<file path="src/rtl/twiddle_rom_ifft.sv">
// IFFT twiddle-factor responder.
// Returns W = exp(+j*2*pi*k/NFFT) three cycles after a valid address k.
// Only the quarter-wave cosine table C(0..NFFT/4) is stored. The other
// quadrants are derived by swapping and negating two table reads. An
// address-order checker raises a sticky seq_err, and frame_done marks
// the output for k = NFFT-1.
module twiddle_rom_ifft #(
  parameter int NFFT   = 64,
  parameter int ADDR_W = 6,
  parameter int DATA_W = 16
) (
  input  logic                     clk,
  input  logic                     rst,
  input  logic                     Twiddle_valid,
  input  logic [ADDR_W-1:0]        Twiddle_address,
  output logic signed [DATA_W-1:0] Twiddle_re,
  output logic signed [DATA_W-1:0] Twiddle_im,
  output logic                     Twiddle_valid_out,
  output logic                     frame_done,
  output logic                     seq_err
);

  localparam int Q   = NFFT / 4;
  localparam int R_W = ADDR_W - 2;  // offset within a quadrant
  localparam int T_W = ADDR_W - 1;  // table index, covers 0..Q

  // Elaboration-time quarter-wave cosine, scaled to Q1.(DATA_W-1).
  // The Taylor series converges to full double precision on [0, pi/2].
  // The angle is never past pi/2, so the value is never below zero and a
  // plain +0.5 gives rounding half away from zero.
  function automatic logic signed [DATA_W-1:0] cos_q(input int m);
    real x;
    real term;
    real sum;
    real scaled;
    x    = 2.0 * 3.14159265358979323846 * m / NFFT;
    term = 1.0;
    sum  = 1.0;
    for (int n = 1; n < 20; n++) begin
      term = -term * x * x / ((2 * n - 1) * (2 * n));
      sum  = sum + term;
    end
    scaled = sum * ((2.0 ** (DATA_W - 1)) - 1.0);
    return DATA_W'($rtoi(scaled + 0.5));
  endfunction

  // NOTE: the table holds constants, so it has no reset. Only the pipeline
  // state around it is cleared.
  logic signed [DATA_W-1:0] tab [0:Q];

  for (genvar m = 0; m <= Q; m++) begin : g_tab
    localparam logic signed [DATA_W-1:0] C_M = cos_q(m);
    assign tab[m] = C_M;
  end

  // ---------------------------------------------------------------- S1
  logic              s1_valid;
  logic [ADDR_W-1:0] s1_addr;

  // S1: capture the address, and only on valid cycles so that a don't-care
  // address never reaches any state.
  // NOTE: sequential state uses non-blocking assignments. Every register
  // then samples the values from before the edge, whatever the order of
  // the statements.
  always_ff @(posedge clk or negedge rst) begin
    if (!rst) begin
      s1_valid <= 1'b0;
      s1_addr  <= '0;
    end else begin
      s1_valid <= Twiddle_valid;
      if (Twiddle_valid) s1_addr <= Twiddle_address;
    end
  end

  // --------------------------------------------------- sequence checker
  logic              prev_valid;
  logic [ADDR_W-1:0] prev_addr;
  logic [ADDR_W-1:0] next_addr;

  // Modulo-NFFT successor. The natural ADDR_W-bit wrap makes NFFT-1 -> 0 legal.
  assign next_addr = prev_addr + ADDR_W'(1);

  // Checker: within a run of consecutive valid cycles the address must step
  // by one. An idle cycle ends the run.
  always_ff @(posedge clk or negedge rst) begin
    if (!rst) begin
      prev_valid <= 1'b0;
      prev_addr  <= '0;
      seq_err    <= 1'b0;
    end else begin
      prev_valid <= s1_valid;
      if (s1_valid) prev_addr <= s1_addr;
      if (s1_valid && prev_valid && (s1_addr != next_addr)) seq_err <= 1'b1;
    end
  end

  // ---------------------------------------------------------------- S2
  logic [R_W-1:0]           r;
  logic [T_W-1:0]           idx_a;
  logic [T_W-1:0]           idx_b;
  logic                     s2_valid;
  logic [1:0]               s2_q;
  logic signed [DATA_W-1:0] s2_ca;   // C(r)
  logic signed [DATA_W-1:0] s2_cb;   // C(Q-r)
  logic                     s2_last;

  assign r     = s1_addr[R_W-1:0];
  assign idx_a = {1'b0, r};
  assign idx_b = T_W'(Q) - idx_a;

  // S2: read the two table entries and carry the quadrant forward.
  always_ff @(posedge clk or negedge rst) begin
    if (!rst) begin
      s2_valid <= 1'b0;
      s2_q     <= '0;
      s2_ca    <= '0;
      s2_cb    <= '0;
      s2_last  <= 1'b0;
    end else begin
      s2_valid <= s1_valid;
      s2_q     <= s1_addr[ADDR_W-1 -: 2];
      s2_ca    <= tab[idx_a];
      s2_cb    <= tab[idx_b];
      s2_last  <= (s1_addr == ADDR_W'(NFFT - 1));
    end
  end

  // ---------------------------------------------------------------- S3
  logic signed [DATA_W-1:0] fold_re;
  logic signed [DATA_W-1:0] fold_im;

  // Quadrant folding: swap and negate the two reads for quadrant q.
  // NOTE: the outputs get defaults before the case, so no path leaves them
  // unassigned and no latch is inferred.
  always_comb begin
    fold_re = '0;
    fold_im = '0;
    case (s2_q)
      2'd0: begin fold_re =  s2_ca; fold_im =  s2_cb; end
      2'd1: begin fold_re = -s2_cb; fold_im =  s2_ca; end
      2'd2: begin fold_re = -s2_ca; fold_im = -s2_cb; end
      default: begin fold_re = s2_cb; fold_im = -s2_ca; end
    endcase
  end

  // S3: register the result. Outputs are zero on any slot that is not valid.
  always_ff @(posedge clk or negedge rst) begin
    if (!rst) begin
      Twiddle_valid_out <= 1'b0;
      Twiddle_re        <= '0;
      Twiddle_im        <= '0;
      frame_done        <= 1'b0;
    end else begin
      Twiddle_valid_out <= s2_valid;
      Twiddle_re        <= s2_valid ? fold_re : '0;
      Twiddle_im        <= s2_valid ? fold_im : '0;
      frame_done        <= s2_valid && s2_last;
    end
  end

endmodule

</file>
<file path="config.mk">
export PLATFORM = asap7
export DESIGN_NAME = twiddle_rom_ifft
export DESIGN_NICKNAME = d
export VERILOG_FILES = /design/src/rtl/twiddle_rom_ifft.sv
export SDC_FILE = /design/constraint.sdc
export NUM_CORES = 1
export LEC_CHECK = 0
export ABC_AREA = 1
export BUFFER_PORTS_ARGS = -buffer_cell BUFx2_ASAP7_75t_R
export CORE_ASPECT_RATIO = 1.25
export CORE_MARGIN = 0.5
export CORE_UTILIZATION = 45
export CORNER = TC
export CTS_CLUSTER_SIZE = 12
export DETAILED_ROUTE_END_ITERATION = 12
export PLACE_DENSITY_LB_ADDON = 0.12
export SETUP_SLACK_MARGIN = 5.0
export SYNTH_ARGS = -nofsm -noshare
export SYNTH_HDL_FRONTEND = slang
export SYNTH_SLANG_ARGS = --single-unit
</file>
<file path="constraint.sdc">
# times in ps, capacitances in fF
create_clock -name clk -period 250 [get_ports clk]
set_input_delay 12.5 -clock clk [delete_from_list [all_inputs] [get_ports clk]]
set_output_delay 12.5 -clock clk [all_outputs]
set_load 3 [all_outputs]
</file>
==> results of run 1 <==
-- worst paths after layout --
| path | to | cells after the start | slack, ps | startpoint |
|---|---|---|---|---|
| max | Twiddle_im[9]$_DFF_PN0_ | 7 | -1 | s2_cb[1]$_DFF_PN0_ |
| min | s2_cb[1]$_DFF_PN0_ | 5 | 10 | rst |
| min reg2reg | frame_done$_DFF_PN0_ | 1 | 49 | s2_last$_DFF_PN0_ |
| max reg2reg | Twiddle_im[9]$_DFF_PN0_ | 7 | -1 | s2_cb[1]$_DFF_PN0_ |
| max in group asynchronous | prev_addr[0]$_DFFE_PN0P_ | 5 | 192 | rst |
| min in group clk | s1_addr[5]$_DFFE_PN0P_ | 5 | 11 | Twiddle_address[5] |
-- layer usage --
| layer | track usage, % | part of all wire [%] | vias up |
|---|---|---|---|
| M5 | 3.241 | 3.0 | 0 |
| M1 | - | - | 2222 |
| M3 | 24.43 | 59 | 238 |
| M6 | 0 | 0 | 0 |
| M4 | 1.983 | 5.3 | 39 |
| M7 | 0 | 0 | - |
| M2 | 18.73 | 33 | 3017 |
-- kinds of logic (layout without fill, tap and decap cells) --
group,Yosys count,count (layout),synth area share [%]
buffers and inverters,121,253,8.239
AND/OR/NAND/NOR,186,186,22.43
XOR/XNOR,22,22,4.573
other,1,82,0.05669
AO/OA/AOI/OAI,172,172,24.41
flip-flops,82,82,40.29
-- worst max-delay path: stages, from the launching register on --
cell	delay [ps]
DFFASRHQNx1	73
NAND2x2	28
NOR2x2	21
NAND2x2	20
NOR2x1	14
XOR2x2	37
AO21x1	20
AND2x4	19
-- timing repair --
| action | 4_1_cts | 5_1_grt |
|---|---|---|
| pin swaps | 12 | 11 |
| hold buffers | 25 | 0 |
| hold endpoints to repair | 28 | 0 |
| endpoints found under the setup margin | 21 | 28 |
| resized for setup | 4 | 2 |
| setup buffers | 6 | 7 |
-- area by class of cell --
| cell class | instances | share of cell area, % |
|---|---|---|
| sequential | 82 | 32.36 |
| tap | 108 | 3.279 |
| clock inverter | 6 | 1.032 |
| timing repair buffer | 140 | 12.51 |
| tie | 82 | 3.734 |
| clock buffer | 10 | 1.138 |
| inverter | 97 | 4.523 |
| multi-input combinational | 380 | 41.42 |
-- power groups by stage --
stage          Clock, mW  Combinational (mW)  Sequential, mW
2_1_floorplan          0               0.367           0.422
3_3_place_gp           0               0.488           0.420
3_5_place_dp           0               0.491           0.421
4_1_cts            0.247               0.507           0.411
5_1_grt            0.259               0.534           0.414
6_report           0.244               0.511           0.411
-- registers in the layout, indices dropped and copies added (netlist names), 2 cells and up --
signal	flops
s2_ca	15
s2_q	2
Twiddle_re	16
s1_addr	6
s2_cb	15
prev_addr	6
Twiddle_im	16
-- synthesized netlist by cell type (5+ instances only) --
library cell   n  area, µm²
NOR2x1        67      5.861
OR3x1         18      1.575
AO21x1        48      4.199
AOI21x1       34      3.966
BUFx3          6     0.5249
XOR2x2        22      3.528
AND2x2        18      1.575
OAI21x1       31      3.616
NAND2x1       52      4.549
DFFASRHQNx1   82      31.08
AO32x1         5     0.5832
INVx1         93      4.068
OA21x2        29      2.960
AND3x1        12      1.050
BUFx2         14      1.021
AO22x1        13      1.706
-- through the flow --
step	area (µm²)	TNS (ps)	cells	worst slack, ps
floorplan	80.76	-14.98	665	-14.98
global placement	90.95	-20.66	852	-9.043
detailed placement	90.95	-49.85	852	-14.40
CTS	95.54	-1.693	899	-1.047
global route	96.05	-104.4	905	-11.40
finish	96.05	-1.355	905	-1.355
==> metrics.txt, run 1 <==
area growth from synthesis to layout 24.49%; Pwr Total 1.165 mW; CTS root buffer BUFx4; row count 54; register area 31.08 µm²; M4 WL post-DR 82 µm; via/cell ratio 6.095; fin crit period 251.4 ps; critical path startpoint category flip-flop; Skew-Pair Late Insertion Delay 67 ps; wl on M2 508 µm; share of layout cells above drive strength 1 30.74%; failing checks setup timing; Seq pwr share 35.2%; total power divided by cell area 12130 mW/mm²; PortBufs 43; Final setup viols 1; DRC Markers 0; clock share of power 20.9%; syn_area_per_cell 0.1321 µm²; leading cell type in the layout, fill and taps excluded INVx1; hold crit path type primary input to asynchronous set/reset pin; first-pass GRT wire length 2526 µm; combinational cell fraction of total power 43.8%; worst-margin pin slew 99.41 ps; NetSw 468.8 µW; M3 WL 908 µm; Routed WL 1547 µm; crit path DAT 301 ps; DRT iter0 DRCs 77; RePlAce Congestion 0.5933; worst-path maximum fanout 4; synthesized flop and latch total 82; final net count 801; IO Count 44; Post-synth ARST share 100.0%; Ant. Diodes 0; H-tree depth 3; internal power 695.8 µW; Die W 12.71 µm; largest net degree at the start of global routing 37; CP endpoint kind flip-flop; die footprint 198.8 µm²; total gr overflow 0; post-synthesis sequential area ratio 40.29%; drt first pass iters 3; Routed Antenna Nets 0; chip height 15.64 µm; Synth Warn # 1; Reg clk slew, reported paths 30 ps; Max transition margin 68.94%; Routed WL per cell 1.709 µm; Peak Freq 3978 MHz; fin crit share 100.5%; Starting Density 45.37%; final core utilization 56.48%; CP Class flip-flop to flip-flop; fillcell total 944; CTS tree done; most frequent cells in the layout INVx1 (91), DFFASRHQNx1 (82), TIEHIx1 (82); CTS Sinks 82; Final HPWL DP 1241 µm; Peak VDD IR 3.771 mV; via count 5516; Worst Path Required 300 ps; library cells used by synthesis 31; fin. max-slew vios 0; sw frac 40.25%; Mapped Cells 584; Multi-input gate area 39.79 µm²; skew final 5.172 ps; Static Leak 63.35 nW; Top FF cell, synth DFFASRHQNx1; Core ar. 170.1 µm²; final hold viol count 0; CTS Buf Count 9; clock tree buffer depth 2; aggregate global-route resource usage 10.07%; max_cap viols 0; outcome complete, but fails checks; Worst Hold Slack 9.745 ps; slack of the critical path -1.355 ps; RSZ-0062 raised after global routing true; Syn Std Cell Area 77.16 µm²; vias in the first global route 5397
Power figures use the tool's default switching activity.
==> run 2, diff against run 1 <==
--- a/config.mk
+++ b/config.mk
@@ -8,8 +8,8 @@
 export ABC_AREA = 1
 export BUFFER_PORTS_ARGS = -buffer_cell BUFx2_ASAP7_75t_R
 export CORE_ASPECT_RATIO = 1.25
-export CORE_MARGIN = 0.5
-export CORE_UTILIZATION = 45
+export CORE_MARGIN = 1
+export CORE_UTILIZATION = 40
 export CORNER = TC
 export CTS_CLUSTER_SIZE = 12
 export DETAILED_ROUTE_END_ITERATION = 12
==> run 2 against run 1 <==
Against the previous run: the flow still finishes with violations (setup timing); combinational power is essentially flat; worst hold slack lost 5.4 ps; sequential power is essentially flat; setup slack lost 5.8 ps; via count grew 0.49%; total power shrank 1.2%; non-clock buffer count grew 9; critical path depth is the same; design area grew 0.23%.
==> metrics.txt, run 2 (same netlist as run 1, synthesis figures left out) <==
Die W 14.42 µm (+13%); DRC Markers 0 (unchanged); row count 57 (+5.6%); via count 5543 (+0.49%); DRT iter0 DRCs 113 (+47%); Starting Density 40.54% (-4.8 points); Routed WL per cell 1.774 µm (+3.8%); failing checks setup timing; CP endpoint kind flip-flop; Ant. Diodes 0 (unchanged); first-pass GRT wire length 2632 µm (+4.2%); Routed Antenna Nets 0 (unchanged); max_cap viols 0 (unchanged); TNS Setup -13.58 ps (-12.22 ps); via/cell ratio 6.025 (-1.1%); outcome complete, but fails checks; worst-margin pin slew 98.43 ps (-0.9711 ps); Final HPWL DP 1314 µm (+5.9%); fin crit share 102.9% (+2.3 points); hold crit path type primary input to asynchronous set/reset pin; CTS tree done; vias in the first global route 5451 (+1.0%); Max transition margin 69.24% (+0.30 points); H-tree depth 3 (unchanged); final core utilization 50.59% (-5.9 points); register area 31.08 µm² (unchanged); largest net degree at the start of global routing 50 (+35%); Peak Freq 3888 MHz (-2.3%); worst-path maximum fanout 5 (+1); CTS Sinks 82 (unchanged); CTS Buf Count 9 (unchanged); die footprint 252.8 µm² (+27%); fillcell total 1058 (+12%); R2R Setup Slk -7 ps (-6 ps); Routed WL 1632 µm (+5.5%); Layout Cells excl Fill 920 (+1.7%); Core ar. 190.3 µm² (+12%); slack of the critical path -7.183 ps (-5.828 ps); area growth from synthesis to layout 24.77%; Skew-Pair Late Insertion Delay 65 ps (-2 ps); final net count 810 (+1.1%); final hold viol count 0 (unchanged); Setup WS pre-CTS -3.660 ps (+10.74 ps); RePlAce Congestion 0.5334 (-10%); Cell Count Post-Placement 863 (+1.3%); crit path DAT 306 ps (+5 ps); Finished Cell Area 96.27 µm² (+0.23%); RSZ-0062 raised after global routing true; Static Leak 64.52 nW (+1.8%); total gr overflow 0 (unchanged); Worst Path Required 299 ps (about the same); Post-DP Area 91.33 µm² (+0.42%); drt first pass iters 4 (+1); aggregate global-route resource usage 8.235% (-1.8 points); total power divided by cell area 11950 mW/mm² (-1.4%); CP Class flip-flop to flip-flop; Multi-input gate area 39.80 µm² (about the same); IO Count 44 (unchanged); fin crit period 257.2 ps (+5.828 ps); top flop regs Twiddle_im (16), Twiddle_re (16); fin. max-slew vios 0 (unchanged); chip height 17.53 µm (+12%); PortBufs 43 (unchanged); Final setup viols 5 (+4); most frequent cells in the layout INVx1 (92), DFFASRHQNx1 (82), TIEHIx1 (82); Pwr Total 1.151 mW (-1.2%); Worst Hold Slack 4.358 ps (-5.387 ps); Reg clk slew, reported paths 26 ps (-4 ps); share of layout cells above drive strength 1 31.51% (+0.77 points); skew final 3.775 ps (-1.397 ps); Peak VDD IR 3.226 mV (-14%); leading cell type in the layout, fill and taps excluded INVx1; critical path startpoint category flip-flop; clock tree buffer depth 2 (unchanged); CTS root buffer BUFx4
-- run 2: cell count changes in the layout (fill, tap and decap cells not counted), sizes merged --
cell and delta:
BUF +11, CKINVDC -2
-- run 2: area by class of cell --
class                      instances  share of cell area [%]
multi-input combinational        380                   41.34
clock inverter                     4                  0.3332
clock buffer                      12                   1.287
timing repair buffer             149                   13.05
inverter                          97                   4.513
tap                              114                   3.453
sequential                        82                   32.29
tie                               82                   3.726
-- run 2: worst paths after layout --
path,cells past startpoint,startpoint,to
worst max-delay path,7,s2_cb[4]$_DFF_PN0_,Twiddle_im[9]$_DFF_PN0_
worst min-delay path,5,rst,Twiddle_re[2]$_DFF_PN0_
worst max register to register,7,s2_cb[4]$_DFF_PN0_,Twiddle_im[9]$_DFF_PN0_
worst min register to register,1,s2_last$_DFF_PN0_,frame_done$_DFF_PN0_
max in group asynchronous,6,rst,prev_addr[5]$_DFFE_PN0P_
min in group clk,5,Twiddle_address[3],s1_addr[3]$_DFFE_PN0P_
-- run 2: per-layer routing --
metal / global-route usage, % / vias up / routed length [µm]
M6: 0 / 0 / 0
M7: 0 / - / 0
M2: 15.52 / 3064 / 549
M5: 2.373 / 0 / 32
M3: 20.21 / 204 / 960
M1: - / 2240 / -
M4: 1.384 / 35 / 89
-- run 2: critical path, stage by stage, from the launching register on --
cell and delay (ps):
DFFASRHQNx1 80, NAND2x1 26, NOR2x1 20, NAND2x2 21, NOR2x1 15, XOR2x2 37, AO21x1 20, AND2x4 19
-- run 2: power breakdown --
group | leakage (nW) | switching (mW) | total [mW] | internal (mW)
combinational | 48.8 | 0.277 | 0.510 | 0.233
clock | 1.81 | 0.137 | 0.230 | 0.0930
sequential | 13.9 | 0.0407 | 0.411 | 0.371
-- run 2: timing repair --
| action | 4_1_cts | 5_1_grt |
|---|---|---|
| resized for setup | 2 | 3 |
| setup endpoints to repair | 23 | 26 |
| hold endpoints to repair | 89 | 0 |
| pin swaps | 20 | 14 |
| setup buffers | 12 | 5 |
| hold buffers | 25 | 0 |
